**src/rtl/elev_ctrl_pkg.sv**
```systemverilog
// Shared types and sizes for the elevator controller.
package elev_ctrl_pkg;

  localparam int unsigned NUM_FLOORS = 4;
  localparam int unsigned FLOOR_W    = $clog2(NUM_FLOORS);

  typedef logic [FLOOR_W-1:0] floor_t;

  typedef enum logic [0:0] {
    OPEN = 1'b0,
    MOVE = 1'b1
  } state_t;

endpackage : elev_ctrl_pkg

```
**src/rtl/elev_ctrl_if.sv**
```systemverilog
// Panel/actuator bundle for the elevator controller.
//   floorBtn : request vector, bit i requests floor index i
//   floorSel : current floor index
//   door     : 1 = door open
// master = panel/actuator side, slave = controller.
interface elev_ctrl_if;
  import elev_ctrl_pkg::*;

  logic [NUM_FLOORS-1:0] floorBtn;
  floor_t                floorSel;
  logic                  door;

  modport master (output floorBtn, input  floorSel, input  door);
  modport slave  (input  floorBtn, output floorSel, output door);

endinterface : elev_ctrl_if

```
**src/rtl/elev_btn_enc.sv**
```systemverilog
// Lowest-index-wins priority encoder for the floor request buttons.
//   btn_i   : request vector
//   valid_c : at least one request is set
//   idx_c   : index of the lowest set request bit (0 when none)
module elev_btn_enc
  import elev_ctrl_pkg::*;
(
  input  logic [NUM_FLOORS-1:0] btn_i,
  output logic                  valid_c,
  output floor_t                idx_c
);

  // Scan from the top down so the lowest set bit is the last to win.
  always_comb begin
    valid_c = 1'b0;
    idx_c   = '0;
    for (int i = NUM_FLOORS - 1; i >= 0; i--) begin
      if (btn_i[i]) begin
        valid_c = 1'b1;
        idx_c   = FLOOR_W'(i);
      end
    end
  end

endmodule : elev_btn_enc

```
**src/rtl/elev_ctrl.sv**
```systemverilog
// Single-car elevator controller: latches a destination from the panel,
// steps one floor per clock with the door closed, opens on arrival.
//   clk : system clock
//   rst : synchronous active-high reset (car to floor 0, door open)
//   bus : slave side of elev_ctrl_if (floorBtn in; floorSel, door out)
module elev_ctrl
  import elev_ctrl_pkg::*;
(
  input  logic        clk,
  input  logic        rst,
  elev_ctrl_if.slave  bus
);

  state_t state_q, state_d;
  floor_t sel_q,   sel_d;
  floor_t tgt_q,   tgt_d;
  logic   door_q,  door_d;

  logic   req_valid_c;
  floor_t req_idx_c;
  logic   depart_c;

  elev_btn_enc u_enc (
    .btn_i   (bus.floorBtn),
    .valid_c (req_valid_c),
    .idx_c   (req_idx_c)
  );

  // A request for the floor the car is already at is not a trip.
  assign depart_c = req_valid_c && (req_idx_c != sel_q);

  // State and output registers.
  always_ff @(posedge clk) begin
    if (rst) begin
      state_q <= OPEN;
      sel_q   <= '0;
      tgt_q   <= '0;
      door_q  <= 1'b1;
    end else begin
      state_q <= state_d;
      sel_q   <= sel_d;
      tgt_q   <= tgt_d;
      door_q  <= door_d;
    end
  end

  // Next-state logic.
  always_comb begin
    state_d = state_q;
    unique case (state_q)
      OPEN:    if (depart_c) state_d = MOVE;
      MOVE:    if (sel_q == tgt_q) state_d = OPEN;
      default: state_d = OPEN;
    endcase
  end

  // Next values of the registered outputs and the latched target.
  always_comb begin
    sel_d  = sel_q;
    tgt_d  = tgt_q;
    door_d = door_q;
    unique case (state_q)
      OPEN: begin
        if (depart_c) begin
          tgt_d  = req_idx_c;
          door_d = 1'b0;
        end else begin
          door_d = 1'b1;
        end
      end
      MOVE: begin
        if (sel_q != tgt_q) begin
          sel_d  = (tgt_q > sel_q) ? sel_q + FLOOR_W'(1) : sel_q - FLOOR_W'(1);
          door_d = 1'b0;
        end else begin
          door_d = 1'b1;
        end
      end
      default: door_d = 1'b1;
    endcase
  end

  assign bus.floorSel = sel_q;
  assign bus.door     = door_q;

endmodule : elev_ctrl

```
**src/flat_wrapper.sv**
```systemverilog
// flat-port wrapper written by rule: the top's interface ports become plain ports
module elev_ctrl_flat import elev_ctrl_pkg::*;
  (clk, rst, bus_floorBtn, bus_floorSel, bus_door);
  elev_ctrl_if bus_i ();
  input  logic clk;
  input  logic rst;
  input wire logic [$bits(bus_i.floorBtn)-1:0] bus_floorBtn;
  output wire logic [$bits(bus_i.floorSel)-1:0] bus_floorSel;
  output wire logic [$bits(bus_i.door)-1:0] bus_door;
  assign bus_i.floorBtn = bus_floorBtn;
  assign bus_floorSel = bus_i.floorSel;
  assign bus_door = bus_i.door;
  elev_ctrl u_core (.clk(clk), .rst(rst), .bus(bus_i));
endmodule
```
**config.mk**
```make
export PLATFORM = asap7
export DESIGN_NAME = elev_ctrl_flat
export DESIGN_NICKNAME = d
export VERILOG_FILES = /design/src/rtl/elev_ctrl_pkg.sv /design/src/rtl/elev_ctrl_if.sv /design/src/rtl/elev_btn_enc.sv /design/src/rtl/elev_ctrl.sv /design/src/flat_wrapper.sv
export SDC_FILE = /design/constraint.sdc
export NUM_CORES = 1
export LEC_CHECK = 0
export ABC_CLOCK_PERIOD_IN_PS = 390
export BUFFER_PORTS_ARGS = -buffer_cell BUFx3_ASAP7_75t_R
export CAP_MARGIN = 10
export CORE_AREA = 1 1 5.1 5.3
export CORNER = WC
export DETAILED_ROUTE_END_ITERATION = 10
export DIE_AREA = 0 0 6.1 6.3
export PLACE_DENSITY_LB_ADDON = 0.2
export SYNTH_ARGS = -nofsm -noshare
export SYNTH_HDL_FRONTEND = slang
export SYNTH_SLANG_ARGS = --single-unit
export TNS_END_PERCENT = 20
```
**constraint.sdc**
```tcl
# times in ps, capacitances in fF
create_clock -name clk -period 390 [get_ports clk]
set_input_delay 19.5 -clock clk [delete_from_list [all_inputs] [get_ports clk]]
set_output_delay 19.5 -clock clk [all_outputs]
set_load 0.5 [all_outputs]
```
==> flow_metrics.tcl, run 1 <==
set metrics [dict create \
    cts_resized 0 \
    min_period_ps 332 \
    critPathTopFamily "simple AND/OR/NAND/NOR gates" \
    yosysTopAreaCellShare_pct 27.4 \
    final_util_pct 48.3 \
    critPathBufInv 0 \
    max-vdd-ir-drop_uv 1110 \
    diodes 0 \
    routed_wl_um 103 \
    vias_per_cell 5.09 \
    finalSetupTns_ps 0 \
    syn_to_final_growth_pct 24.0 \
    root_buffer "BUFx2" \
    rows 15 \
    period_share_pct 85.0 \
    relSlewSlack_pct 64.9 \
    critPathArrivalTime_ps 369 \
    slowest_stage "DFFHQNx1" \
    status "finished clean" \
    grt_pass1_vias 466 \
    ys_ff_latch 6 \
    p_per_area_mw_per_mm2 4880 \
    die_area_um2 38.4 \
    path_clk_slew_ps 21 \
    grt_usage_pct 3.92 \
    cts_hold_buffers 1 \
    cp.required_ps 427 \
    power.leakage_uw 0.0943 \
    netlist_area_um2 6.39 \
    die_h_um 6.30 \
    cts_buffers 3 \
    grt.overflow.total 0 \
    finalSetupViolCount 0 \
    coreArea_um2 16.4 \
    worst_pin_slew_ps 112 \
    drt_iter0_markers 0 \
    synth_area_per_cell_um2 0.120 \
    drt-pass1-iter-count 1 \
    drive_gt1_share_pct 38.7 \
    syn_nets 59 \
    design.portCount 9 \
    synthCells 53 \
    antenna_left 0 \
    grt_pass1_wl_um 185 \
    start_util_pct 38.9 \
    avgRoutedWirePerCell_um 1.12 \
    grt_max_degree 9 \
    path_class "reg2reg" \
    ys_types 26 \
    crit_chain "NAND3x1 > AND3x1 > AND5x1 > AO221x2" \
    cts_sinks 6 \
    crit_path_start_kind "flop" \
    yosysSeqAreaShare_pct 27.4 \
    vias 468 \
    fp.dieW_um 6.10 \
    fmax_mhz 3020 \
    finalHoldViolCount 0 \
    timing.max_cap.violations 0 \
    cts_tree "done" \
    crit_path_max_incr_delay_ps 118 \
    drc 0 \
    cts_max_level 1 \
    layout.nets 70 \
    skew_ps 3.30 \
    cp_max_fo 8 \
    hpwl_um 87.2 \
    end_kind "flop" \
    synthTopCellsByArea "DFFHQNx1 27%, NOR2x1 6.8%, INVx1 6.2%, NAND3x1 5.0%, XOR2x2 5.0%" \
    gp_congestion 0.492 \
    cts.path.max_buffers 2 \
    rsz0062_at_grt "no" \
    fill_cells 93 \
    yosysTopAreaCell "DFFHQNx1" \
    postCtsSetupBuffers 0 \
    hold_class "in2reg" \
    slew_viol_final 0 \
    clock_latency_ps 53 \
    yosys_warnings 1 \
    io_buffers 8 \
]
-- worst register-to-register path: cells and delay by family, from the launching register on --
family	cells	stage delay (ps)
AND/OR/NAND/NOR	3	165
flip-flops	1	118
AO/OA/AOI/OAI	1	32
-- path summary, 6_finish.rpt --
kind | startpoint | depth (start not counted) | slack, ps | end
hold / removal | rst | 3 | 12 | u_core.bus.floorSel[1]
hold reg to reg | u_core.state_q | 2 | 136 | u_core.tgt_q[0]
setup reg to reg | u_core.bus.floorSel[1] | 4 | 58 | u_core.tgt_q[0]
setup / recovery | u_core.bus.floorSel[1] | 4 | 58 | u_core.tgt_q[0]
-- registers in the layout (all words and copies together) (netlist names) --
register / flops
u_core.bus.floorSel: 2
u_core.state_q: 1
u_core.bus.door: 1
u_core.tgt_q: 2
-- per-layer routing --
layer  wire [um]  vias up  track usage (%)  part of all wire [%]
M1             -      197                -                     -
M2            38      241             8.09                    37
M3            47       21             6.92                    46
M4             9        9             2.06                   8.7
M5             6        0             2.39                   5.8
M6             0        0                0                     0
M7             0        -                0                     0
-- per-stage QoR --
step                worst slack [ps]  cells  power [uW]  hold slack (ps)  instance area, um2
finish                          58.5     92        38.6             12.1                7.92
global route                    44.4     92        39.9             12.1                7.92
CTS                             58.7     92        38.9             11.2                7.92
floorplan                       83.6     53        25.2             37.6                6.39
detailed placement              52.5     88        27.6             49.4                7.63
global placement                52.3     88        27.6             49.0                7.63
-- layout by cell type, fill, tap and decap left out --
master and instances:
OR4x1 1, XNOR2x1 1, AND4x1 1, OA211x2 1, BUFx3 8, OR5x1 1
OA21x2 3, AO221x2 1, AND5x1 1, INVx1 9, DFFHQNx1 6, OR3x1 1
AOI22x1 1, NOR2x1 5, AOI21x1 2, NAND3x1 2, NAND2x1 1, AND2x2 3
BUFx2 4, OAI21x1 2, AO21x1 2, AND3x1 2, XOR2x2 2, AO222x2 1
INVx2 1
-- final cells by class --
class	count	area, um2	share of cell area (%)
timing repair buffer	9	0.773	9.76
clock buffer	3	0.219	2.76
sequential	6	1.75	22.1
inverter	10	0.452	5.71
tap	30	0.875	11.0
multi-input combinational	34	3.85	48.6
-- cell families (layout without fill, tap and decap cells) --
family                    after synthesis  after routing  share of synthesized area (%)
buffers and inverters                  13             22                           12.3
and+or+nand+nor                        18             18                           28.3
DFF                                     6              6                           27.4
xor gates and xnor gates                3              3                           7.76
AOI/OAI and AO/OA                      13             13                           24.2
-- synthesized netlist by cell type --
cell / number
AND3x1: 2
BUFx4f: 1
OAI21x1: 2
OA211x2: 1
AND5x1: 1
OR5x1: 1
XOR2x2: 2
BUFx6f: 1
AOI22x1: 1
AO221x2: 1
AOI21x1: 2
OA21x2: 3
INVx2: 1
AND4x1: 1
AO21x1: 2
AO222x2: 1
NOR2x1: 5
AND2x2: 3
XNOR2x1: 1
DFFHQNx1: 6
NAND3x1: 2
OR3x1: 1
OR4x1: 1
NAND2x1: 1
INVx1: 9
BUFx2: 1
-- power by group --
| group | total, uW | leakage [uW] | switching [uW] | internal, uW |
|---|---|---|---|---|
| registers | 17.6 | 0.0165 | 1.49 | 16.1 |
| clock network | 11.4 | 0.00283 | 5.31 | 6.07 |
| logic | 9.61 | 0.0749 | 4.19 | 5.34 |
| total | 38.6 | 0.0943 | 11.0 | 27.5 |
(Power assumes the default switching activity.)
==> inputs of run 2 (changes only) <==
--- a/config.mk
+++ b/config.mk
@@ -5,6 +5,7 @@
 export SDC_FILE = /design/constraint.sdc
 export NUM_CORES = 1
 export LEC_CHECK = 0
+export ABC_AREA = 1
 export ABC_CLOCK_PERIOD_IN_PS = 390
 export BUFFER_PORTS_ARGS = -buffer_cell BUFx3_ASAP7_75t_R
 export CAP_MARGIN = 10
==> run 2 against run 1 <==
Via count down 6.0%. Core utilization up 2.1 points. Sequential share of layout area down 0.94 points. Flip-flop and latch count unchanged. Wire length down 14%. Fmax up 6.4%. Count of clock-buffer cells in the layout unchanged. Clock skew down 0.80 ps. Non-clock buffer count unchanged. Hold slack worse by 10 ps. Critical path type unchanged. Critical endpoint is now u_core.bus.floorSel[0].
==> flow_metrics.tcl, run 2 <==
set metrics [dict create \
    grt_usage_pct 3.62 \
    diodes 0 \
    final_area_um2 8.27 \
    antenna_left 0 \
    synth_common_cells "8 x INVx1, 7 x OAI21x1, 6 x DFFHQNx1" \
    cp_common_cell "NAND2x2" \
    rrSetupSlack_ps 78 \
    ys.flop_type "DFFHQNx1" \
    yosysSeqAreaShare_pct 26.3 \
    synthAdderAreaFrac_pct 0 \
    cts_resized 0 \
    yosysTopAreaCell "DFFHQNx1" \
    p_sw_uw 36.3 \
    endpoint "u_core.bus.floorSel[0]" \
    drt_iter0_markers 10 \
    drive_gt1_share_pct 40.9 \
    r2r-start "u_core.bus.floorSel[1]" \
    clock_latency_ps 52 \
    root_buffer "BUFx2" \
    io_buffers 8 \
    period_share_pct 79.9 \
    syn_to_final_growth_pct 24.1 \
    skew_ps 2.50 \
    cp.required_ps 422 \
    grt_pass1_wl_um 176 \
    cts_buffers 3 \
    synthCells 55 \
    layout.nets 74 \
    crit_path_max_incr_delay_ps 72 \
    grt.overflow.total 0 \
    end_kind "flop" \
    sw_frac_of_total_pct 41.0 \
    cts.path.max_buffers 2 \
    hold_class "in2reg" \
    yosysTopAreaCellShare_pct 26.3 \
    power_frac_seq_pct 31.8 \
    critPathArrivalTime_ps 343 \
    syn_nets 61 \
    crit_path_start_kind "flop" \
    min_period_ps 312 \
    fmax_mhz 3210 \
    drc 0 \
    synthTopCellsByArea "DFFHQNx1 26%, OAI21x1 12%, AOI21x1 7.0%, NAND2x2 6.6%, AO21x1 5.3%" \
    rsz0062_at_grt "no" \
    finalHoldViolCount 0 \
    die_area_um2 38.4 \
    synth_area_per_cell_um2 0.121 \
    path_clk_slew_ps 19 \
    layout_common_cells "8 x INVx1, 8 x BUFx3, 7 x OAI21x1" \
    grt_pass1_vias 467 \
    synthSimpleGateAreaFrac_pct 25.4 \
    routed_wl_um 89 \
    reg2reg_depth 6 \
    placedInstanceArea_um2 8.05 \
    synth_comb_area_leader "compound AO/OA/AOI/OAI gates" \
    gp_congestion 0.473 \
    synthXorXnorAreaFrac_pct 2.41 \
    pwr-share-clk_pct 12.4 \
    path_class "reg2reg" \
    cp_max_fo 5 \
    cts_max_level 1 \
    r2r_end "u_core.bus.floorSel[0]" \
    vias 440 \
    netlist_area_um2 6.66 \
    crit_start "u_core.bus.floorSel[1]" \
    fp.dieW_um 6.10 \
    power.leakage_uw 0.0962 \
    worst_hold_slack_ps 2.11 \
    synth_most_common_cell "INVx1" \
    ys_ff_latch 6 \
    crit_chain "BUFx2 > NAND2x2 > AO21x2 > NAND2x2 > AO21x1 > AOI21x1" \
    avgRoutedWirePerCell_um 0.927 \
    finalSetupViolCount 0 \
    vias_per_cell 4.58 \
    async_flop_share_pct 0 \
    slew_viol_final 0 \
    yosys_warnings 1 \
    cts_tree "done" \
    synth_compound_gate_area_share_pct 28.2 \
    multi_input_area_um2 3.73 \
    hpwl_um 81.9 \
    cts_hold_buffers 0 \
    start_util_pct 40.6 \
    combPwrFrac_pct 55.9 \
    critPathBufInv 1 \
    rows 15 \
    status "finished clean" \
    ys_types 18 \
    timing.max_cap.violations 0 \
    relSlewSlack_pct 73.0 \
    fill_cells 103 \
    power.internal_uw 52.1 \
    worst_pin_slew_ps 86.3 \
    report.power.total_uw 88.5 \
    max-vdd-ir-drop_uv 2390 \
    cp_num_cells 6 \
    slowest_stage "DFFHQNx1" \
    finalSetupTns_ps 0 \
    design.portCount 9 \
    drt-pass1-iter-count 2 \
    p_per_area_mw_per_mm2 10700 \
    critPathTopFamily "compound AO/OA/AOI/OAI gates" \
    die_h_um 6.30 \
    cts_sinks 6 \
    regArea_um2 1.75 \
    coreArea_um2 16.4 \
    grt_max_degree 6 \
    postCtsSetupBuffers 0 \
]
-- run 2: logic make-up (layout without fill, tap and decap cells) --
| family | count (synthesis) | count (layout) |
|---|---|---|
| compound gates | 17 | 17 |
| xor+xnor | 1 | 1 |
| flops | 6 | 6 |
| buf+inv | 16 | 27 |
| simple gates | 15 | 15 |
-- run 2: cell type report --
| type | instances | share of cell area [%] |
|---|---|---|
| clock buffer | 3 | 2.65 |
| inverter | 15 | 11.1 |
| multi-input combinational | 33 | 45.1 |
| sequential | 6 | 21.2 |
| tap | 30 | 10.6 |
| timing repair buffer | 9 | 9.35 |
-- run 2: worst min-delay path by stage --
stage	start	endpoint	slack (ps)	cells past startpoint
CTS	rst	u_core.bus.floorSel[1]	2	3
floorplan	rst	u_core.bus.floorSel[0]	33	2
detailed placement	rst	u_core.bus.floorSel[1]	60	3
global placement	rst	u_core.bus.floorSel[0]	60	3
global route	rst	u_core.bus.floorSel[1]	4	3
finish	rst	u_core.bus.floorSel[1]	2	3
-- run 2: routing by layer --
metal	vias to the layer above	global-route usage (%)	wire, um
M2	227	7.37	36
M3	13	6.51	40
M7	-	0	0
M1	191	-	-
M4	9	1.15	3
M5	0	2.83	8
M6	0	0	0
-- run 2: worst register-to-register path, stage by stage, from the launching register on --
cell      delay, ps
DFFHQNx1         72
BUFx2            59
NAND2x2          41
AO21x2           43
NAND2x2          18
AO21x1           38
AOI21x1          19
-- run 2: power groups by stage --
stage	Combinational [uW]	Clock (uW)	Sequential [uW]
floorplan	44.6	0	28.7
global placement	49.9	0	28.6
detailed placement	49.9	0	28.7
CTS	50.0	11.1	28.3
global route	52.4	11.7	28.5
finish	49.4	10.9	28.1
-- run 2: stage by stage --
| stage | cells | setup WS (ps) | utilization, % |
|---|---|---|---|
| 4_1_cts | 96 | 76.5 | 50.4 |
| 2_1_floorplan | 55 | 100 | - |
| 5_1_grt | 96 | 67.3 | 50.4 |
| 3_5_place_dp | 93 | 74.2 | 49.1 |
| 3_3_place_gp | 93 | 77.3 | 49.1 |
| 6_report | 96 | 78.4 | 50.4 |
